===== src/rtl/lcd_frame_streamer_pkg.sv =====
// Shared widths, command encodings and FSM states for the LCD frame streamer.
// Mirrors the lcd.vh directive values so the streamer can be built standalone.
package lcd_frame_streamer_pkg;

    localparam int LCD_DATA_BIT_WIDTH              = 8;
    localparam int LCD_ROW_COUNT_BIT_WIDTH         = 6;
    localparam int LCD_ADDR_Y_COUNT_BIT_WIDTH      = 7;
    localparam int LCD_ADDR_X_COUNT_BIT_WIDTH      = 3;
    localparam int LCD_DATA_ACTION_COUNT_BIT_WIDTH = 3;
    localparam int LCD_FB_ADDR_BIT_WIDTH           = 10;
    localparam int LCD_PAGE_COUNT                  = 8;
    localparam int LCD_COL_COUNT                   = 128;

    typedef enum logic [LCD_DATA_ACTION_COUNT_BIT_WIDTH-1:0] {
        LCD_DATA_ACTION_WRITE_DATA               = 3'd0,
        LCD_DATA_ACTION_WRITE_DISPLAY_START_LINE = 3'd1,
        LCD_DATA_ACTION_WRITE_ADDR_X             = 3'd2,
        LCD_DATA_ACTION_WRITE_ADDR_Y             = 3'd3,
        LCD_DATA_ACTION_DISPLAY_ON               = 3'd4,
        LCD_DATA_ACTION_DISPLAY_OFF              = 3'd5
    } lcd_action_e;

    typedef enum logic [2:0] {
        ST_IDLE    = 3'd0,
        ST_FETCH   = 3'd1,
        ST_LATCH   = 3'd2,
        ST_PRESENT = 3'd3,
        ST_ACK     = 3'd4,
        ST_DRAIN   = 3'd5,
        ST_SCROLL  = 3'd6,
        ST_DONE    = 3'd7
    } state_e;

    // Frame-buffer address is page-major: {page[2:0], col[6:0]}.
    function automatic logic [LCD_FB_ADDR_BIT_WIDTH-1:0] fb_addr(
        input logic [LCD_ADDR_X_COUNT_BIT_WIDTH-1:0] page,
        input logic [LCD_ADDR_Y_COUNT_BIT_WIDTH-1:0] col
    );
        return {page, col};
    endfunction

endpackage


===== src/rtl/lcd_frame_streamer_if.sv =====
// Frame-buffer read port plus encoder command handshake, grouped as one bundle.
// master = streamer side, slave = encoder / frame-buffer RAM side.
interface lcd_frame_streamer_if
    import lcd_frame_streamer_pkg::*;
();
    logic [LCD_FB_ADDR_BIT_WIDTH-1:0]      fb_rd_addr;
    logic                                  fb_rd_en;
    logic [LCD_DATA_BIT_WIDTH-1:0]         fb_rd_data;
    logic [LCD_DATA_BIT_WIDTH-1:0]         data_write;
    logic [LCD_ROW_COUNT_BIT_WIDTH-1:0]    start_line_write;
    logic [LCD_ADDR_Y_COUNT_BIT_WIDTH-1:0] addr_y;
    logic [LCD_ADDR_X_COUNT_BIT_WIDTH-1:0] addr_x;
    lcd_action_e                           data_action;
    logic                                  data_busy;
    logic                                  instr_busy;

    modport master (
        output fb_rd_addr, fb_rd_en,
        output data_write, start_line_write, addr_y, addr_x, data_action, data_busy,
        input  fb_rd_data, instr_busy
    );

    modport slave (
        input  fb_rd_addr, fb_rd_en,
        input  data_write, start_line_write, addr_y, addr_x, data_action, data_busy,
        output fb_rd_data, instr_busy
    );
endinterface


===== src/rtl/lcd_busy_sync.sv =====
// Multi-flop synchroniser bringing the encoder's instr_busy into clk_ctrl.
// Resets to 0 so the streamer sees an idle encoder out of reset.
module lcd_busy_sync #(
    parameter int SYNC_STAGES = 2
) (
    input  logic clk,
    input  logic rst_n,
    input  logic d,
    output logic q
);

    logic [SYNC_STAGES-1:0] sync_q;

    always_ff @(posedge clk or negedge rst_n) begin
        if (!rst_n) begin
            sync_q <= '0;
        end else begin
            sync_q[0] <= d;
            for (int i = 1; i < SYNC_STAGES; i++) begin
                sync_q[i] <= sync_q[i-1];
            end
        end
    end

    assign q = sync_q[SYNC_STAGES-1];

endmodule


===== src/rtl/lcd_frame_streamer.sv =====
// Walks the 1024-byte page-major frame buffer and hands each byte to the LCD
// encoder as a WRITE_DATA command, optionally followed by a scroll command.
module lcd_frame_streamer
    import lcd_frame_streamer_pkg::*;
#(
    parameter int SYNC_STAGES = 2,
    parameter int SCROLL_STEP = 1
) (
    input  logic                        clk_ctrl,
    input  logic                        reset_n,
    input  logic                        frame_start,
    input  logic                        scroll_en,
    output logic                        busy,
    output logic                        frame_done,
    lcd_frame_streamer_if.master        bus
);

    localparam logic [LCD_ROW_COUNT_BIT_WIDTH-1:0] STEP = LCD_ROW_COUNT_BIT_WIDTH'(SCROLL_STEP);

    state_e                           state;
    logic [LCD_FB_ADDR_BIT_WIDTH-1:0] pos;
    logic [LCD_FB_ADDR_BIT_WIDTH-1:0] next_pos;
    logic                             last_byte;
    logic                             scroll_lat;
    logic                             scroll_cmd;
    logic                             ib;

    lcd_busy_sync #(
        .SYNC_STAGES (SYNC_STAGES)
    ) u_busy_sync (
        .clk   (clk_ctrl),
        .rst_n (reset_n),
        .d     (bus.instr_busy),
        .q     (ib)
    );

    // pos is {page, col}; one linear counter gives the col wrap -> page step for free.
    assign next_pos  = pos + LCD_FB_ADDR_BIT_WIDTH'(1);
    assign last_byte = (pos == '1);

    always_ff @(posedge clk_ctrl or negedge reset_n) begin
        if (!reset_n) begin
            state                <= ST_IDLE;
            busy                 <= 1'b0;
            frame_done           <= 1'b0;
            pos                  <= '0;
            scroll_lat           <= 1'b0;
            scroll_cmd           <= 1'b0;
            bus.fb_rd_en         <= 1'b0;
            bus.fb_rd_addr       <= '0;
            bus.data_write       <= '0;
            bus.start_line_write <= '0;
            bus.addr_y           <= '0;
            bus.addr_x           <= '0;
            bus.data_action      <= LCD_DATA_ACTION_WRITE_DATA;
            bus.data_busy        <= 1'b1;
        end else begin
            frame_done   <= 1'b0;
            bus.fb_rd_en <= 1'b0;
            case (state)
                ST_IDLE: begin
                    if (frame_start) begin
                        busy           <= 1'b1;
                        scroll_lat     <= scroll_en;
                        scroll_cmd     <= 1'b0;
                        pos            <= '0;
                        bus.fb_rd_en   <= 1'b1;
                        bus.fb_rd_addr <= fb_addr('0, '0);
                        state          <= ST_FETCH;
                    end
                end
                // Read strobe is high during FETCH; RAM data is valid in LATCH.
                ST_FETCH: state <= ST_LATCH;
                ST_LATCH: begin
                    bus.data_write  <= bus.fb_rd_data;
                    bus.addr_x      <= pos[LCD_FB_ADDR_BIT_WIDTH-1 -: LCD_ADDR_X_COUNT_BIT_WIDTH];
                    bus.addr_y      <= pos[LCD_ADDR_Y_COUNT_BIT_WIDTH-1:0];
                    bus.data_action <= LCD_DATA_ACTION_WRITE_DATA;
                    state           <= ST_PRESENT;
                end
                ST_PRESENT: begin
                    if (!ib) begin
                        bus.data_busy <= 1'b0;
                        state         <= ST_ACK;
                    end
                end
                ST_ACK: begin
                    if (ib) begin
                        bus.data_busy <= 1'b1;
                        state         <= ST_DRAIN;
                    end
                end
                ST_DRAIN: begin
                    if (!ib) begin
                        if (scroll_cmd) begin
                            state <= ST_DONE;
                        end else if (last_byte) begin
                            state <= scroll_lat ? ST_SCROLL : ST_DONE;
                        end else begin
                            pos            <= next_pos;
                            bus.fb_rd_en   <= 1'b1;
                            bus.fb_rd_addr <= next_pos;
                            state          <= ST_FETCH;
                        end
                    end
                end
                ST_SCROLL: begin
                    bus.start_line_write <= bus.start_line_write - STEP;
                    bus.data_action      <= LCD_DATA_ACTION_WRITE_DISPLAY_START_LINE;
                    bus.addr_y           <= '0;
                    bus.addr_x           <= '0;
                    bus.data_write       <= '0;
                    scroll_cmd           <= 1'b1;
                    state                <= ST_PRESENT;
                end
                ST_DONE: begin
                    frame_done <= 1'b1;
                    busy       <= 1'b0;
                    state      <= ST_IDLE;
                end
                default: state <= ST_IDLE;
            endcase
        end
    end

endmodule


===== src/flat_wrapper.sv =====
// flat-port wrapper written by rule: the top's interface ports become plain ports
module lcd_frame_streamer_flat import lcd_frame_streamer_pkg::*;
#(
    parameter int SYNC_STAGES = 2,
    parameter int SCROLL_STEP = 1
)
  (clk_ctrl, reset_n, frame_start, scroll_en, busy, frame_done, bus_fb_rd_addr, bus_fb_rd_en, bus_data_write, bus_start_line_write, bus_addr_y, bus_addr_x, bus_data_action, bus_data_busy, bus_fb_rd_data, bus_instr_busy);
  lcd_frame_streamer_if bus_i ();
  input  logic clk_ctrl;
  input  logic reset_n;
  input  logic frame_start;
  input  logic scroll_en;
  output logic busy;
  output logic frame_done;
  output wire logic [$bits(bus_i.fb_rd_addr)-1:0] bus_fb_rd_addr;
  output wire logic [$bits(bus_i.fb_rd_en)-1:0] bus_fb_rd_en;
  output wire logic [$bits(bus_i.data_write)-1:0] bus_data_write;
  output wire logic [$bits(bus_i.start_line_write)-1:0] bus_start_line_write;
  output wire logic [$bits(bus_i.addr_y)-1:0] bus_addr_y;
  output wire logic [$bits(bus_i.addr_x)-1:0] bus_addr_x;
  output wire logic [$bits(bus_i.data_action)-1:0] bus_data_action;
  output wire logic [$bits(bus_i.data_busy)-1:0] bus_data_busy;
  input wire logic [$bits(bus_i.fb_rd_data)-1:0] bus_fb_rd_data;
  input wire logic [$bits(bus_i.instr_busy)-1:0] bus_instr_busy;
  assign bus_fb_rd_addr = bus_i.fb_rd_addr;
  assign bus_fb_rd_en = bus_i.fb_rd_en;
  assign bus_data_write = bus_i.data_write;
  assign bus_start_line_write = bus_i.start_line_write;
  assign bus_addr_y = bus_i.addr_y;
  assign bus_addr_x = bus_i.addr_x;
  assign bus_data_action = bus_i.data_action;
  assign bus_data_busy = bus_i.data_busy;
  assign bus_i.fb_rd_data = bus_fb_rd_data;
  assign bus_i.instr_busy = bus_instr_busy;
  lcd_frame_streamer #(.SYNC_STAGES(SYNC_STAGES), .SCROLL_STEP(SCROLL_STEP)) u_core (.clk_ctrl(clk_ctrl), .reset_n(reset_n), .frame_start(frame_start), .scroll_en(scroll_en), .busy(busy), .frame_done(frame_done), .bus(bus_i));
endmodule

===== config.mk =====
export PLATFORM = asap7
export DESIGN_NAME = lcd_frame_streamer_flat
export DESIGN_NICKNAME = d
export VERILOG_FILES = /design/src/rtl/lcd_frame_streamer_pkg.sv /design/src/rtl/lcd_frame_streamer_if.sv /design/src/rtl/lcd_busy_sync.sv /design/src/rtl/lcd_frame_streamer.sv /design/src/flat_wrapper.sv
export SDC_FILE = /design/constraint.sdc
export NUM_CORES = 1
export LEC_CHECK = 0
export ABC_AREA = 1
export BUFFER_PORTS_ARGS = -buffer_cell BUFx4_ASAP7_75t_R
export CORE_ASPECT_RATIO = 1.1
export CORE_MARGIN = 0.5
export CORE_UTILIZATION = 58
export CORNER = WC
export CTS_BUF_LIST = BUFx8_ASAP7_75t_R
export DETAILED_ROUTE_END_ITERATION = 8
export GPL_ROUTABILITY_DRIVEN = 0
export MAX_ROUTING_LAYER = M5
export PLACE_DENSITY_LB_ADDON = 0.05
export SLEW_MARGIN = 20
export SYNTH_ARGS = -nofsm -noshare
export SYNTH_HDL_FRONTEND = slang
export SYNTH_SLANG_ARGS = --single-unit

===== constraint.sdc =====
# times in ps, capacitances in fF
create_clock -name clk_ctrl -period 450 [get_ports clk_ctrl]
set_clock_uncertainty 10 [all_clocks]
set_input_delay 112.5 -clock clk_ctrl [delete_from_list [all_inputs] [get_ports clk_ctrl]]
set_output_delay 112.5 -clock clk_ctrl [all_outputs]
set_load 0.5 [all_outputs]

===== asap7_excerpts/config.mk =====
# From asap7/config.mk (excerpt)
# The design's config.mk overrides what is set with ?=.
export DONT_USE_CELLS          = *x1p*_ASAP7* *xp*_ASAP7*
export DONT_USE_CELLS          += SDF* ICG*
export PLACE_DENSITY ?= 0.60
export MIN_ROUTING_LAYER       ?= M2
export MIN_CLK_ROUTING_LAYER   ?= M4
export MAX_ROUTING_LAYER       ?= M7

===== asap7_excerpts/tech.lef =====
# From asap7/lef/asap7_tech_1x_201209.lef (excerpt)
LAYER M2
  TYPE ROUTING ;
  DIRECTION HORIZONTAL ;
  WIDTH 0.018 ;
  PITCH 0.045 0.036 ;
END M2
LAYER M3
  TYPE ROUTING ;
  DIRECTION VERTICAL ;
  PITCH 0.036 ;
  WIDTH 0.018 ;
END M3
LAYER M4
  TYPE ROUTING ;
  DIRECTION HORIZONTAL ;
  PITCH 0.048 ;
  WIDTH 0.024 ;
END M4
LAYER M5
  TYPE ROUTING ;
  DIRECTION VERTICAL ;
  PITCH 0.048 ;
  WIDTH 0.024 ;
END M5
LAYER M6
  TYPE ROUTING ;
  DIRECTION HORIZONTAL ;
  PITCH 0.064 ;
  WIDTH 0.032 ;
END M6
LAYER M7
  TYPE ROUTING ;
  DIRECTION VERTICAL ;
  PITCH 0.064 ;
  WIDTH 0.032 ;
  TYPE ROUTING ;
  DIRECTION VERTICAL ;
END M7
# From asap7/lef/asap7sc7p5t_28_R_1x_220121a.lef (excerpt)
SITE asap7sc7p5t
  CLASS CORE ;
  SIZE 0.054 BY 0.270 ;
END asap7sc7p5t

===== asap7_excerpts/setRC.tcl =====
# From asap7/setRC.tcl (excerpt)
# Resistance in kohm and capacitance in fF, per um of wire. Final timing uses extracted values instead.
set_layer_rc -layer M2 -resistance 4.62311E-02 -capacitance 1.84542E-01
set_layer_rc -layer M3 -resistance 3.63251E-02 -capacitance 1.53955E-01
set_layer_rc -layer M4 -resistance 2.03083E-02 -capacitance 1.89434E-01
set_layer_rc -layer M5 -resistance 1.93005E-02 -capacitance 1.71593E-01
set_layer_rc -layer M6 -resistance 1.18619E-02 -capacitance 1.76146E-01
set_layer_rc -layer M7 -resistance 1.25311E-02 -capacitance 1.47030E-01
set_wire_rc -signal -resistance 3.23151E-02 -capacitance 1.73323E-01
set_wire_rc -clock -resistance 5.13971E-02 -capacitance 1.44549E-01

===== asap7_excerpts/cells.lib =====
/* An excerpt, not the whole library; the values are those that the flow read. It holds, for a
   selection of cell families, the type with the most total area after synthesis of the first run.
   It also covers part of the worst setup path after layout of the first run. Some of that path's
   arcs have their delay table, in full. Where several tables fit an arc's edges, the slowest sets
   its delay; tables that set no delay on this path are left out. The other tables are samples, cut
   to their first index points. All files have the units and conditions of the first. Other cells,
   attributes and tables are omitted. */
/* asap7/lib/NLDM/asap7sc7p5t_AO_RVT_SS_nldm_211120.lib.gz */
library (asap7sc7p5t_AO_RVT_SS_nldm_211120) {
  delay_model : table_lookup;
  capacitive_load_unit (1,ff);
  leakage_power_unit : "1pW";
  time_unit : "1ps";
  voltage_unit : "1V";
  nom_temperature : 100;
  nom_voltage : 0.63;
  operating_conditions (PVT_0P63V_100C) {
    process : 1;
    temperature : 100;
    voltage : 0.63;
  }
  lu_table_template (delay_template_7x7_x1) {
    variable_1 : input_net_transition;
    variable_2 : total_output_net_capacitance;
  }
  cell (AO21x1_ASAP7_75t_R) {
    area : 0.08748;
    leakage_power () {
      value : 1595.57;
    }
    pin (Y) {
      direction : output;
      function : "(A1 * A2) + (B)";
      max_capacitance : 46.08;
    }
    pin (A1) {
      direction : input;
      capacitance : 0.514506;
    }
    pin (A2) {
      direction : input;
      capacitance : 0.528252;
    }
    pin (B) {
      direction : input;
      capacitance : 0.529141;
    }
  }
  cell (AOI21x1_ASAP7_75t_R) {
    area : 0.11664;
    pin (Y) {
      direction : output;
      function : "(!A1 * !B) + (!A2 * !B)";
      max_capacitance : 23.04;
      timing () {
        related_pin : "B";
        timing_sense : negative_unate;
        timing_type : combinational;
        when : "(A1 * !A2)";
        cell_fall (delay_template_7x7_x1) {
          index_1 ("5, 10, 20, 40, 80, 160, 320");
          index_2 ("0.36, 0.72, 1.44, 2.88, 5.76, 11.52, 23.04");
          values ( \
            "7.54271, 8.94355, 11.7421, 17.096, 27.7262, 48.7609, 90.5385", \
            "9.34375, 10.7954, 13.5252, 18.9195, 29.5741, 50.6164, 92.3416", \
            "12.3471, 14.2213, 17.3243, 22.6154, 33.2502, 54.3644, 96.0555", \
            "16.5252, 19.1656, 23.3249, 30.1635, 41.1507, 62.0488, 103.577", \
            "22.3744, 25.931, 31.9735, 41.4654, 55.6346, 77.4629, 118.696", \
            "30.7902, 35.6054, 43.9406, 56.9606, 76.8699, 106.009, 150.045", \
            "42.9402, 49.5255, 60.7004, 78.4038, 106.171, 147.247, 206.729" \
          );
        }
      }
    }
    pin (A1) {
      direction : input;
      capacitance : 1.02945;
    }
    pin (A2) {
      direction : input;
      capacitance : 0.885352;
    }
    pin (B) {
      direction : input;
      capacitance : 1.06635;
    }
  }
}
/* asap7/lib/NLDM/asap7sc7p5t_OA_RVT_SS_nldm_211120.lib.gz */
library (asap7sc7p5t_OA_RVT_SS_nldm_211120) {
  lu_table_template (delay_template_7x7_x1) {
    variable_1 : input_net_transition;
    variable_2 : total_output_net_capacitance;
  }
  power_lut_template (power_template_7x7_x1) {
    variable_1 : input_transition_time;
    variable_2 : total_output_net_capacitance;
  }
  cell (OAI21x1_ASAP7_75t_R) {
    area : 0.11664;
    leakage_power () {
      value : 1909.21;
    }
    pin (Y) {
      direction : output;
      function : "(!A1 * !A2) + (!B)";
      max_capacitance : 46.08;
      timing () {
        related_pin : "B";
        timing_sense : negative_unate;
        timing_type : combinational;
        when : "(!A1 * A2)";
        cell_rise (delay_template_7x7_x1) {
          index_1 ("5, 10, 20, 40, 80, 160, 320");
          index_2 ("0.72, 1.44, 2.88, 5.76, 11.52, 23.04, 46.08");
          values ( \
            "8.19309, 10.6471, 15.4318, 24.8415, 43.4322, 80.3532, 154.138", \
            "10.0021, 12.4443, 17.2734, 26.6699, 45.2691, 82.1106, 155.905", \
            "13.127, 16.0985, 20.9088, 30.3401, 48.9148, 85.7386, 159.617", \
            "17.3281, 21.4782, 27.9025, 37.7898, 56.5249, 93.3597, 166.807", \
            "22.5273, 28.4069, 37.5461, 51.2348, 71.7405, 108.416, 181.954", \
            "29.4795, 37.3772, 49.853, 68.9782, 97.3954, 139.059, 212.137", \
            "37.8437, 48.1842, 65.2948, 91.8773, 131.752, 189.849, 273.82" \
          );
        }
      }
      internal_power () {
        related_pin : "B";
        when : "(!A1 * A2)";
        rise_power (power_template_7x7_x1) {
          index_1 ("5, 10");
          index_2 ("0.72, 1.44");
          values ( \
            "0.260313, 0.26357", \
            "0.255686, 0.258936" \
          );
        }
      }
    }
    pin (A1) {
      direction : input;
      capacitance : 1.02824;
    }
    pin (A2) {
      direction : input;
      capacitance : 0.874367;
    }
    pin (B) {
      direction : input;
      capacitance : 1.16756;
    }
  }
}
/* asap7/lib/NLDM/asap7sc7p5t_SEQ_RVT_SS_nldm_220123.lib */
library (asap7sc7p5t_SEQ_RVT_SS_nldm_220123) {
  power_lut_template (passive_power_template_7x1) {
    variable_1 : input_transition_time;
  }
  cell (DFFASRHQNx1_ASAP7_75t_R) {
    area : 0.37908;
    leakage_power () {
      value : 4004.39;
    }
    pin (QN) {
      direction : output;
      function : "IQN";
      max_capacitance : 46.08;
    }
    pin (CLK) {
      direction : input;
      capacitance : 0.433982;
      internal_power () {
        when : "(!D * !RESETN * !SETN * !QN)";
        rise_power (passive_power_template_7x1) {
          index_1 ("5, 10");
          values ( \
            "0.212268, 0.210696" \
          );
        }
      }
    }
    pin (D) {
      direction : input;
      capacitance : 0.527811;
    }
    pin (RESETN) {
      direction : input;
      capacitance : 0.704025;
    }
    pin (SETN) {
      direction : input;
      capacitance : 1.02641;
    }
    ff (IQN,IQNN) {
      clear : "!SETN";
      clocked_on : "CLK";
      next_state : "!D";
      preset : "!RESETN";
    }
  }
}
/* asap7/lib/NLDM/asap7sc7p5t_SIMPLE_RVT_SS_nldm_211120.lib.gz */
library (asap7sc7p5t_SIMPLE_RVT_SS_nldm_211120) {
  lu_table_template (delay_template_7x7_x1) {
    variable_1 : input_net_transition;
    variable_2 : total_output_net_capacitance;
  }
  cell (NOR2x1_ASAP7_75t_R) {
    area : 0.08748;
    pin (Y) {
      direction : output;
      function : "(!A * !B)";
      max_capacitance : 46.08;
      timing () {
        related_pin : "B";
        timing_sense : negative_unate;
        timing_type : combinational;
        cell_rise (delay_template_7x7_x1) {
          index_1 ("5, 10, 20, 40, 80, 160, 320");
          index_2 ("0.72, 1.44, 2.88, 5.76, 11.52, 23.04, 46.08");
          values ( \
            "12.1889, 16.9342, 26.1668, 44.5129, 81.1016, 154.208, 300.317", \
            "13.4956, 18.2622, 27.5688, 45.9378, 82.7083, 155.675, 301.895", \
            "16.5138, 21.2471, 30.6211, 48.9933, 85.4895, 158.619, 304.702", \
            "20.4932, 26.8619, 36.9603, 55.316, 91.9271, 164.929, 310.919", \
            "25.4163, 33.7926, 47.462, 68.3238, 104.858, 177.894, 323.032", \
            "30.898, 42.3245, 60.5409, 88.2329, 130.883, 203.894, 349.498", \
            "36.5327, 51.5052, 75.9461, 112.316, 169.817, 256.109, 400.973" \
          );
        }
      }
    }
    pin (A) {
      direction : input;
      capacitance : 0.940205;
    }
    pin (B) {
      direction : input;
      capacitance : 0.955654;
    }
  }
}

* After elaboration in Yosys (flattened, before gate mapping) *
Index checks and enable logic that the tools add are counted.
Widths: inputs -> output; s select.

word-level totals
  input bits = 13
  flip-flop bits (word level) = 48
  output and inout bits = 41
  logic and storage cells = 73

operators by class
  muxes and demuxes = 30
  reduce and logical (&&, ||, !) cells = 13
  eq/ne operators = 14
  $add $sub $neg = 2

operators by type and width
  cell                   count
  $mux 10                4
  $pmux 3 s7             1
  $pmux 10 s2            1
  $mux 3                 6
  $pmux 8 s2             1
  $pmux 7 s2             1
  $eq 3x3->1 const B     4
  $ne 2x2->1 const B     6
  $pmux 3 s2             2
  $add 10x1->10 const B  1
  $eq 10x10->1 const B   1
  $mux 1                 10
  $reduce_bool 2->1      5
  $pmux 1 s2             4
  $eq 3x2->1 const B     2
  $reduce_and 2->1       3
  $sub 6x1->6 const B    1
  $reduce_and 5->1       1
  $reduce_and 4->1       1
  $eq 3x1->1 const B     1
  $logic_not 3->1        1
  $reduce_and 3->1       1
  $reduce_or 2->1        1

* Depth between registers and ports, before layout *
Gate-level depths: netlist of the first run.

  word-level depth = 5
  mapped depth = 9
  depth with buffers taken out = 8

* Cells and area by module *
From an unflattened synthesis of the first run, not the netlist that was laid out.

unflattened totals
  cell total of the unflattened synthesis = 263
  area, all modules = 36.319 um2

modules (own cells, without submodules)
  module              times used  cells each  area each (um2)  seq. area each (um2)
  lcd_frame_streamer  1           258         35.371           16.680
  lcd_busy_sync       1           5           0.948            0.758

* Least setup slack after synthesis of the first run *
No wires, ideal clock.

  path type = flip-flop to flip-flop
  start point = register u_core.state[2]
  end point = register u_core.pos[5]
  period minus slack after synthesis = 401.3 ps
  required time = 403.1 ps
  arrival = 354.4 ps
  setup slack = 48.7 ps
  library setup time = 36.9 ps
  path buffers = 1
  cell stages (with the launch flop) = 9
  path through = DFFASRHQNx1 > INVx3 > NAND2x2 > NOR2x2 > INVx2 > AOI21x1 > BUFx6f > OAI21x1 > OAI21x1

between the ends
  cells in the longest elaborated chain, start to end = 3
  elaborated cells on any way between the ends = 9
  classes of those cells = 5 x eq/ne; 1 x mux; 3 x reduce/logical

ends and longest elaborated chain
  item                                                                     RTL line                   RTL
  from (decl)                                                              lcd_frame_streamer.sv:20   state_e state;
  from (signal assigned)                                                   lcd_frame_streamer.sv:98   state <= scroll_lat ? ST_SCROLL : ST_DONE;
  $eq 3x3->1 / $logic_not 3->1 (equally long branches)                     lcd_frame_streamer.sv:60   case (state)
  $ne 2x2->1 (no source line) / $reduce_bool 2->1 (equally long branches)  n/a
  $reduce_and 5->1 (no source line)                                        n/a
  to (signal assigned)                                                     lcd_frame_streamer.sv:100  pos <= next_pos;
  to (decl)                                                                lcd_frame_streamer.sv:21   logic [LCD_FB_ADDR_BIT_WIDTH-1:0] pos;

Several ways; a longest one is shown, not always the timed one.
A chain may end at the register's enable or synchronous reset.

* Final worst setup path of the first run *
  start point = register u_core.state[1]
  end point = register u_core.state[2]

between the ends
  cells in the longest elaborated chain, start to end = 3
  elaborated cells on any way between the ends = 15
  classes of those cells = 11 x eq/ne; 1 x mux; 3 x reduce/logical

ends and longest elaborated chain
  item                                                                   RTL line
  $eq 3x2->1 (tied with other cells)                                     lcd_frame_streamer.sv:60
  $reduce_or 2->1 (no source line) / $ne 2x2->1 (equally long branches)  n/a
  $pmux 3 s7 / $reduce_and 4->1 (equally long branches)                  n/a

Several ways; a longest one is shown, not always the timed one.

* Cells and area after synthesis of the first run, for the excerpt's cell types *
instances and area
  library cell                   count  total area (um2)
  DFFASRHQNx1                    46     17.438
  OAI21x1                        32     3.732
  AO21x1                         27     2.362
  NOR2x1                         13     1.137
  AOI21x1                        4      0.467
  types not in the excerpt (20)  142    11.402
  total                          264    36.537

* Worst setup path after layout of the first run, arc by arc *
Loads are pin plus wire capacitance. Wire resistance can move a delay away from a plain table lookup.

launch
  path type = flip-flop to flip-flop
  clock arrival at the launching flip-flop = 67.7 ps

arcs
  library cell  pins       transitions   wire delay to the input (ps)  slew at the input (ps)  fanout  output load (fF)  arc delay (ps)
  DFFASRHQNx1   CLK to QN  rise to fall  0.0                           23.2                    3       4.43              121.4
  BUFx2         A to Y     fall to fall  0.3                           77.9                    4       3.76              57.8
  NOR2x1        B to Y     fall to rise  0.2                           29.0                    3       2.02              27.6
  AND3x1        A to Y     rise to rise  0.2                           47.5                    2       1.80              52.3
  AOI21x1       B to Y     rise to fall  0.1                           37.1                    3       3.34              30.7
  NAND2x1       A to Y     fall to rise  0.2                           44.6                    4       4.36              52.9
  NAND2x1       B to Y     rise to fall  0.4                           76.7                    1       1.28              27.3
  OAI21x1       B to Y     fall to rise  0.1                           31.2                    1       1.02              16.9

at the end point
  arrival = 456.3 ps
  required time = 477.6 ps
  setup slack = 21.3 ps

==> flow_summary.toml, run 1 <==
[yosys]
ys.warnings.count = 1
synthTopCellsByArea = "DFFASRHQNx1 (48%), OAI21x1 (10%), AO21x1 (6.5%)"
synthFlopType = "DFFASRHQNx1"
synthDominantCellAreaShare_pct = 47.7
synth.distinct_cells = 25
syn_area_per_cell_um2 = 0.138
netlist_area_um2 = 36.5
ys_seq_area_share_pct = 47.7
ys_ff_latch = 46
synth_area_leader_cell = "DFFASRHQNx1"
synthArstFlopShare_pct = 100
syn_inst = 264

[die]
initial_core_util_pct = 60.1
io_pins = 54
core_um2 = 60.8
die_h_um = 9.32
die_w_um = 8.57
rows = 30
dieArea_um2 = 79.9

[drt]
wl_m4_um = 46
drtIter0Drc = 33
ant_nets = 0
wl_m3_um = 315
first_pass_iters = 2
finalWirelength_um = 596
wire_per_inst_um = 1.41
remaining_drc_errors = 0
vias = 2494
m2_length_um = 208
vias_per_cell = 5.88

[worst_setup_path]
start_kind = "flip-flop"
worstPathArrival_ps = 456
rr_worst_depth = 7
crit_type = "reg -> reg"
startpoint = "u_core.state[1]"
cp.required_ps = 478
r2r_start = "u_core.state[1]"
critPathMaxFanout = 4
worstSetupEndpointType = "flip-flop"

[cells_and_area]
seq_area_um2 = 17.4
layout.nets = 377
final_area_um2 = 46.0
fillCellCount = 337
layout_common_cells = "INVx1 (51), BUFx4 (51), DFFASRHQNx1 (46), TIEHIx1 (46), OAI21x1 (32)"
post-route-util_pct = 75.7
multi_input_area_um2 = 15.2
drive_gt1_share_pct = 26.9
n_antenna_cell = 0
area_growth_pct = 25.9

[timing]
fmax_mhz = 2330
grt_setup_unrepaired = "false"
drv_slew = 0
tightest_slew_ps = 166
fin_crit_ps = 429
whs_ps = 45.9
max_slew_margin_pct = 48.1
fin_tns_setup_ps = 0
min_period_over_period_pct = 95.3
finalHoldViolations = 0
setup-violations-final = 0

[clock_network]
cts-root-buf = "BUFx8"
clk_latency_ps = 68
path_clk_slew_ps = 23
hold_buffers = 0
cts_max_level = 2
cts_tree = "done"
cts_max_path_buffers = 2
clkSinkCount = 46
numCtsBuffers = 5

[placed_design]
place_area_um2 = 45.0
hpwlAfterDp_um = 459
port_buffers = 51

[global_routing]
grt_max_degree = 47
grt_pass1_vias = 2403
grt_usage_pct = 12.8
grt_overflow = 0
grt_pass1_wl_um = 1020

[pwr]
vdd_drop_max_uv = 2670
powerDensity_mw_per_mm2 = 8050
p_leak_nw = 508

[hold_path]
min_from = "bus_instr_busy"
holdPathStages = 1
hold_class = "in -> reg"

[status]
outcome = "completed"

[run]
drv_cap = 0
==> final cells by class <==
type | instances | share of cell area [%]
clock inverters | 2 | 0.285
clock buffers | 5 | 1.90
flip-flops and latches | 46 | 37.9
multi-input cells | 146 | 33.1
repair buffers | 60 | 12.8
well taps | 60 | 3.80
inverters | 57 | 5.70
tie cells | 48 | 4.56
==> final timing paths <==
check / endpoint / slack [ps]
min in group asynchronous: u_core.busy / 64
hold reg to reg: u_core.u_busy_sync.sync_q[1] / 58
setup reg to reg: u_core.state[2] / 21
max in group asynchronous: u_core.bus.data_busy / 291
setup / recovery: u_core.state[2] / 21
hold / removal: u_core.u_busy_sync.sync_q[0] / 46
==> metrics by stage <==
stage	instances	power [W]	worst slack [ps]
after floorplan	310	0.000267	48.7
after global placement	417	0.000309	26.4
after detailed placement	417	0.000311	16.1
after CTS	424	0.000371	17.2
after global routing	424	0.000384	6.31
final	424	0.000370	21.3
==> power breakdown <==
part | switching (W) | leakage [nW] | internal (W)
Sequential | 0.0000170 | 94.7 | 0.000108
Clock | 0.0000295 | 18.3 | 0.0000308
Combinational | 0.000100 | 395 | 0.0000844
Total | 0.000147 | 508 | 0.000223
==> critical path, stage by stage (launching register included) <==
cell,delay [ps]
DFFASRHQNx1,121
BUFx2,58
NOR2x1,28
AND3x1,52
AOI21x1,31
NAND2x1,53
NAND2x1,27
OAI21x1,17
==> cell usage after synthesis, types with 5 or more instances <==
library cell / number
AND3x1: 22
BUFx2: 8
AO21x1: 27
XOR2x2: 6
AND2x2: 9
DFFASRHQNx1: 46
NAND2x1: 14
INVx1: 50
NAND2x2: 5
INVx2: 5
NOR2x1: 13
OAI21x1: 32
==> per-layer routing <==
metal / vias to the layer above / track usage (%) / share of wire, %
M6: 0 / - / 0
M5: 0 / 4.08 / 4.2
M2: 1339 / 20.8 / 35
M4: 43 / 2.67 / 7.7
M7: - / - / 0
M1: 967 / - / -
M3: 145 / 20.8 / 53
==> state kept, by name (all words and copies together), names as in the netlist <==
name	flops
u_core.scroll_lat	1
u_core.bus.start_line_write	6
u_core.bus.addr_y	7
u_core.bus.data_write	8
u_core.u_busy_sync.sync_q	2
u_core.bus.addr_x	3
u_core.pos	10
u_core.scroll_cmd	1
u_core.state	3
u_core.bus.fb_rd_en	1
u_core.frame_done	1
u_core.busy	1
u_core.bus.data_busy	1
u_core.bus.data_action	1
==> logic make-up (layout without fill, tap and decap cells) <==
| group | count (synthesis) | count (layout) | share of synthesized area (%) |
|---|---|---|---|
| simple gates | 75 | 75 | 20.2 |
| buf+inv | 70 | 124 | 10.5 |
| compound gates | 65 | 65 | 18.6 |
| flops | 46 | 46 | 47.7 |
| xor+xnor | 6 | 6 | 2.63 |
| other cells | 2 | 48 | 0.239 |
==> repair_timing <==
action / in CTS / in global routing
gates resized for setup: 0 / 1
endpoints found under the setup margin: 0 / 9
setup buffers: 0 / 0
No activity file was read; power rests on OpenSTA's default activity.
==> run 2: changes to the inputs <==
Settings changed: ABC_CLOCK_PERIOD_IN_PS set to 450, SYNTH_HIERARCHICAL set to 1, SYNTH_MINIMUM_KEEP_SIZE set to 0.
==> flow_summary.toml, run 2 <==
[status]
outcome = "completed"

[worst_setup_path]
worstSetupEndpoint = "u_core/bus.addr_x[0]"
slowest_stage = "DFFASRHQNx1"
max_stage_delay_ps = 134
startpoint = "u_core/state[0]"
r2r_slack_ps = 21
cp.required_ps = 479
reg2reg_to = "u_core/bus.addr_x[0]"
start_kind = "flip-flop"
worstSetupEndpointType = "flip-flop"
rr_worst_depth = 5
crit_chain = "INVx1, NOR2x1, BUFx2, INVx3, AO21x1"
r2r_start = "u_core/state[0]"
critPathMaxFanout = 19
worstPathArrival_ps = 459
crit_type = "reg -> reg"

[clock_network]
cts_tree = "done"
hold_buffers = 0
cts-root-buf = "BUFx8"
clk_latency_ps = 69
cts_max_path_buffers = 2
cts_setup_buffers = 0
clkSinkCount = 46
cts_max_level = 2
path_clk_slew_ps = 24
numCtsBuffers = 5

[yosys]
netlist_top_cells_count = "INVx1 (48), DFFASRHQNx1 (46), AO21x1 (29)"
synth.distinct_cells = 26
ys_ff_latch = 46
synthFlopType = "DFFASRHQNx1"
syn_area_per_cell_um2 = 0.138
synthDominantCellAreaShare_pct = 48.0
synthTopCellsByArea = "DFFASRHQNx1 (48%), OAI21x1 (8.7%), AO21x1 (7.0%)"
synth_area_leader_cell = "DFFASRHQNx1"
syn_inst = 263
ys_seq_area_share_pct = 48.0
netlist_area_um2 = 36.3
ys.warnings.count = 34
synth_most_common_cell = "INVx1"
synthArstFlopShare_pct = 100

[run]
drv_cap = 0

[die]
initial_core_util_pct = 60.2
die_w_um = 8.54
core_um2 = 60.4
dieArea_um2 = 79.4
die_h_um = 9.30
io_pins = 54
rows = 30

[global_routing]
grt_usage_pct = 13.2
grt_pass1_vias = 2353
grt_overflow = 0
grt_max_degree = 47
grt_pass1_wl_um = 1010

[cells_and_area]
largestRegisters = "u_core/pos x10, u_core/bus.data_write x8, u_core/bus.addr_y x7"
drive_gt1_share_pct = 26.4
largest_reg_flops = 10
final_common_cell = "BUFx4"
fillCellCount = 329
layout_common_cells = "BUFx4 (51), INVx1 (50), DFFASRHQNx1 (46), TIEHIx1 (46), AO21x1 (29)"
layout.nets = 375
regMostFlops = "u_core/pos"
final_area_um2 = 45.9
n_antenna_cell = 0
area_growth_pct = 26.3
finalNonFillerCells = 423

[pwr]
p_leak_nw = 507
powerDensity_mw_per_mm2 = 8150
vdd_drop_max_uv = 2140

[drt]
drtIter0Drc = 43
vias_per_cell = 5.87
vias = 2483
ant_nets = 0
first_pass_iters = 3
finalWirelength_um = 605
wire_per_inst_um = 1.43
remaining_drc_errors = 0

[timing]
max_slew_margin_pct = 48.6
fin_crit_ps = 429
min_period_over_period_pct = 95.4
fin_tns_setup_ps = 0
finalHoldViolations = 0
drv_slew = 0
fmax_mhz = 2330
setup-violations-final = 0
tightest_slew_ps = 164

[placed_design]
placed_cells = 415
hpwlAfterDp_um = 458
place_area_um2 = 44.7
port_buffers = 51

[hold_path]
hold_class = "in -> reg"
run 2: cell types whose count changed after synthesis, sizes merged:
cell | before | now
OR3 | 4 | 3
OAI21 | 32 | 27
NOR2 | 16 | 21
AND3 | 22 | 23
XOR2 | 6 | 5
NAND2 | 19 | 16
TIEHI | 1 | 2
BUF | 13 | 11
AO21 | 27 | 29
AOI21 | 4 | 7
AND2 | 9 | 8
run 2: what timing repair did:
action / CTS / global route
gates resized for setup: 0 / 3
endpoints found under the hold margin: 0 / 0
setup endpoints to repair: 0 / 28
run 2: metrics by stage:
step | worst slack [ps] | hold slack (ps) | power (W) | utilization (%)
2_1_floorplan | 42.8 | 59.7 | 0.000266 | -
3_3_place_gp | 16.5 | 64.7 | 0.000310 | 74.1
3_5_place_dp | 7.71 | 65.0 | 0.000312 | 74.1
4_1_cts | 6.75 | 44.8 | 0.000373 | 75.8
5_1_grt | -0.208 | 42.9 | 0.000387 | 76.0
6_report | 20.6 | 44.9 | 0.000374 | 76.0
run 2: worst max-delay path: cells and delay by family, from the launching register on:
kind                   cells  cell delay [ps]
buffers and inverters      3              175
flip-flops                 1              134
AO/OA/AOI/OAI              1               46
AND/OR/NAND/NOR            1               30
run 2: power breakdown:
| group | leakage [nW] | internal, W | switching [W] |
|---|---|---|---|
| sequential | 95.0 | 0.000109 | 0.0000182 |
| clock | 18.3 | 0.0000310 | 0.0000306 |
| combinational | 394 | 0.0000847 | 0.0000992 |
run 2: how the worst min path moves through the flow:
stage | slack, ps | to | depth (start not counted) | start
final | 45 | u_core/u_busy_sync/sync_q[0] | 1 | bus_instr_busy
after CTS | 45 | u_core/u_busy_sync/sync_q[0] | 1 | bus_instr_busy
after detailed placement | 65 | u_core/u_busy_sync/sync_q[1] | 1 | u_core/u_busy_sync/sync_q[0]
after global placement | 65 | u_core/u_busy_sync/sync_q[1] | 1 | u_core/u_busy_sync/sync_q[0]
after floorplan | 60 | u_core/bus.data_busy | 0 | reset_n
after global routing | 43 | u_core/u_busy_sync/sync_q[0] | 1 | bus_instr_busy
run 2: cell families after synthesis:
family | Yosys count | synth area share [%]
compound gates | 65 | 18.6
xor+xnor | 5 | 2.21
other cells | 3 | 0.361
simple gates | 76 | 20.6
flops | 46 | 48.0
buf+inv | 68 | 10.2
run 2: layout make-up:
type	count	area, um^2	area share (%)
Inverter	57	2.70	5.88
Multi-Input combinational cell	146	15.1	32.9
Sequential cell	46	17.4	38.0
Clock buffer	5	0.875	1.91
Tie cell	48	2.10	4.58
Tap cell	60	1.75	3.82
Clock inverter	3	0.160	0.350
Timing Repair Buffer	58	5.74	12.5
run 2: layer usage:
layer | global-route usage (%) | vias up | wire length [um]
M1 | - | 964 | -
M2 | 21.4 | 1366 | 213
M3 | 21.5 | 114 | 324
M4 | 2.61 | 39 | 38
M5 | 3.81 | 0 | 27
M6 | - | 0 | 0
M7 | - | - | 0
==> run 3: changes to the inputs <==
Settings changed: CELL_PAD_IN_SITES_DETAIL_PLACEMENT set to 2, CELL_PAD_IN_SITES_GLOBAL_PLACEMENT set to 2, CORE_UTILIZATION 58 to 38, CTS_CLUSTER_SIZE set to 30.
==> flow_summary.toml, run 3 (same netlist as run 2, synthesis figures left out) <==
[global_routing]
grt_pass1_vias = 2569
grt_overflow = 0
grt_usage_pct = 10.7
grt_pass1_wl_um = 1220
grt_max_degree = 47

[worst_setup_path]
worstPathArrival_ps = 459
slowest_stage = "DFFASRHQNx1"
max_stage_delay_ps = 135
crit_type = "reg -> reg"
crit_family = "simple AND/OR/NAND/NOR gates"
cp.required_ps = 478
crit_chain = "NAND2x2, NOR2x2, NAND2x2, NAND3x1, INVx2, NAND2x1, BUFx2, OAI21x1"
worstSetupEndpointType = "flip-flop"
crit_buf_inv = 2
cp_common_cell = "NAND2x2"
start_kind = "flip-flop"
critPathMaxFanout = 6

[timing]
finalHoldViolations = 0
fmax_mhz = 2320
fin_crit_ps = 431
setup-violations-final = 0
fin_ws_ps = 19.3
drv_slew = 0
max_slew_margin_pct = 48.5
tightest_slew_ps = 165
min_period_over_period_pct = 95.7
grt_setup_unrepaired = "false"
fin_tns_setup_ps = 0

[placed_design]
hpwlAfterDp_um = 569
port_buffers = 51
post-place-ws_ps = 16.2

[drt]
remaining_drc_errors = 0
drtIter0Drc = 13
first_pass_iters = 2
ant_nets = 0
wire_per_inst_um = 1.65
vias_per_cell = 5.56
vias = 2451
finalWirelength_um = 726

[pwr]
p_leak_nw = 513
vdd_drop_max_uv = 2440
powerDensity_mw_per_mm2 = 8120

[clock_network]
cts_max_path_buffers = 2
clkSinkCount = 46
path_clk_slew_ps = 25
hold_buffers = 0
cts_max_level = 2
cts_tree = "done"
cts_setup_buffers = 0
cts_resized = 0
numCtsBuffers = 5
cts-root-buf = "BUFx8"
clk_latency_ps = 69

[cells_and_area]
regMostFlops = "u_core/pos"
fillCellCount = 643
n_antenna_cell = 0
largest_reg_flops = 10
final_common_cell = "BUFx4"
layout_common_cells = "BUFx4 (51), INVx1 (50), DFFASRHQNx1 (46), TIEHIx1 (46), AO21x1 (29)"
largestRegisters = "u_core/pos x10, u_core/bus.data_write x8, u_core/bus.addr_y x7"
area_growth_pct = 28.0
drive_gt1_share_pct = 27.0
layout.nets = 379

[status]
outcome = "completed"

[die]
dieArea_um2 = 116
core_um2 = 92.2
initial_core_util_pct = 39.4
die_w_um = 10.3
io_pins = 54
rows = 37
die_h_um = 11.3

[run]
drv_cap = 0

[hold_path]
hold_class = "in -> reg"
## run 3: area by class of cell
cell class / instances / area [um^2] / area share (%)
Clock buffer: 5 / 0.875 / 1.88
Clock inverter: 3 / 0.160 / 0.345
Inverter: 57 / 2.68 / 5.77
Multi-Input combinational cell: 146 / 15.0 / 32.3
Sequential cell: 46 / 17.4 / 37.5
Tap cell: 74 / 2.16 / 4.64
Tie cell: 48 / 2.10 / 4.52
Timing Repair Buffer: 62 / 6.04 / 13.0
## run 3: path summary, 6_finish.rpt
kind	startpoint	end	slack [ps]	cells past startpoint
max in group asynchronous	reset_n	u_core/bus.data_busy	289	1
max reg2reg	u_core/state[1]	u_core/pos[1]	19	8
min in group asynchronous	reset_n	u_core/u_busy_sync/sync_q[0]	66	1
min reg2reg	u_core/u_busy_sync/sync_q[0]	u_core/u_busy_sync/sync_q[1]	66	1
max	u_core/state[1]	u_core/pos[1]	19	8
min	bus_instr_busy	u_core/u_busy_sync/sync_q[0]	44	1
## run 3: metrics by stage
stage / cell area (um^2) / utilization [%] / total power [W] / cells / hold slack [ps]
after floorplan: 38.3 / - / 0.000266 / 308 / 59.7
after global placement: 45.4 / 49.3 / 0.000316 / 433 / 64.8
after detailed placement: 45.4 / 49.3 / 0.000319 / 433 / 65.9
after CTS: 46.5 / 50.4 / 0.000382 / 441 / 42.8
after global routing: 46.5 / 50.4 / 0.000395 / 441 / 40.5
final: 46.5 / 50.4 / 0.000377 / 441 / 44.3
## run 3: per-layer routing
layer	track usage (%)	vias to the layer above	wire [um]
M7	-	-	0
M6	-	0	0
M5	2.68	0	28
M4	2.54	36	31
M3	18.7	87	387
M2	16.1	1356	279
M1	-	972	-
## run 3: power by group
group          switching, W  leakage, nW   total, W  internal, W
Clock             0.0000310         18.3  0.0000621    0.0000310
Combinational      0.000100          399   0.000187    0.0000863
Sequential        0.0000190         95.0   0.000129     0.000109
Total              0.000150          513   0.000377     0.000227
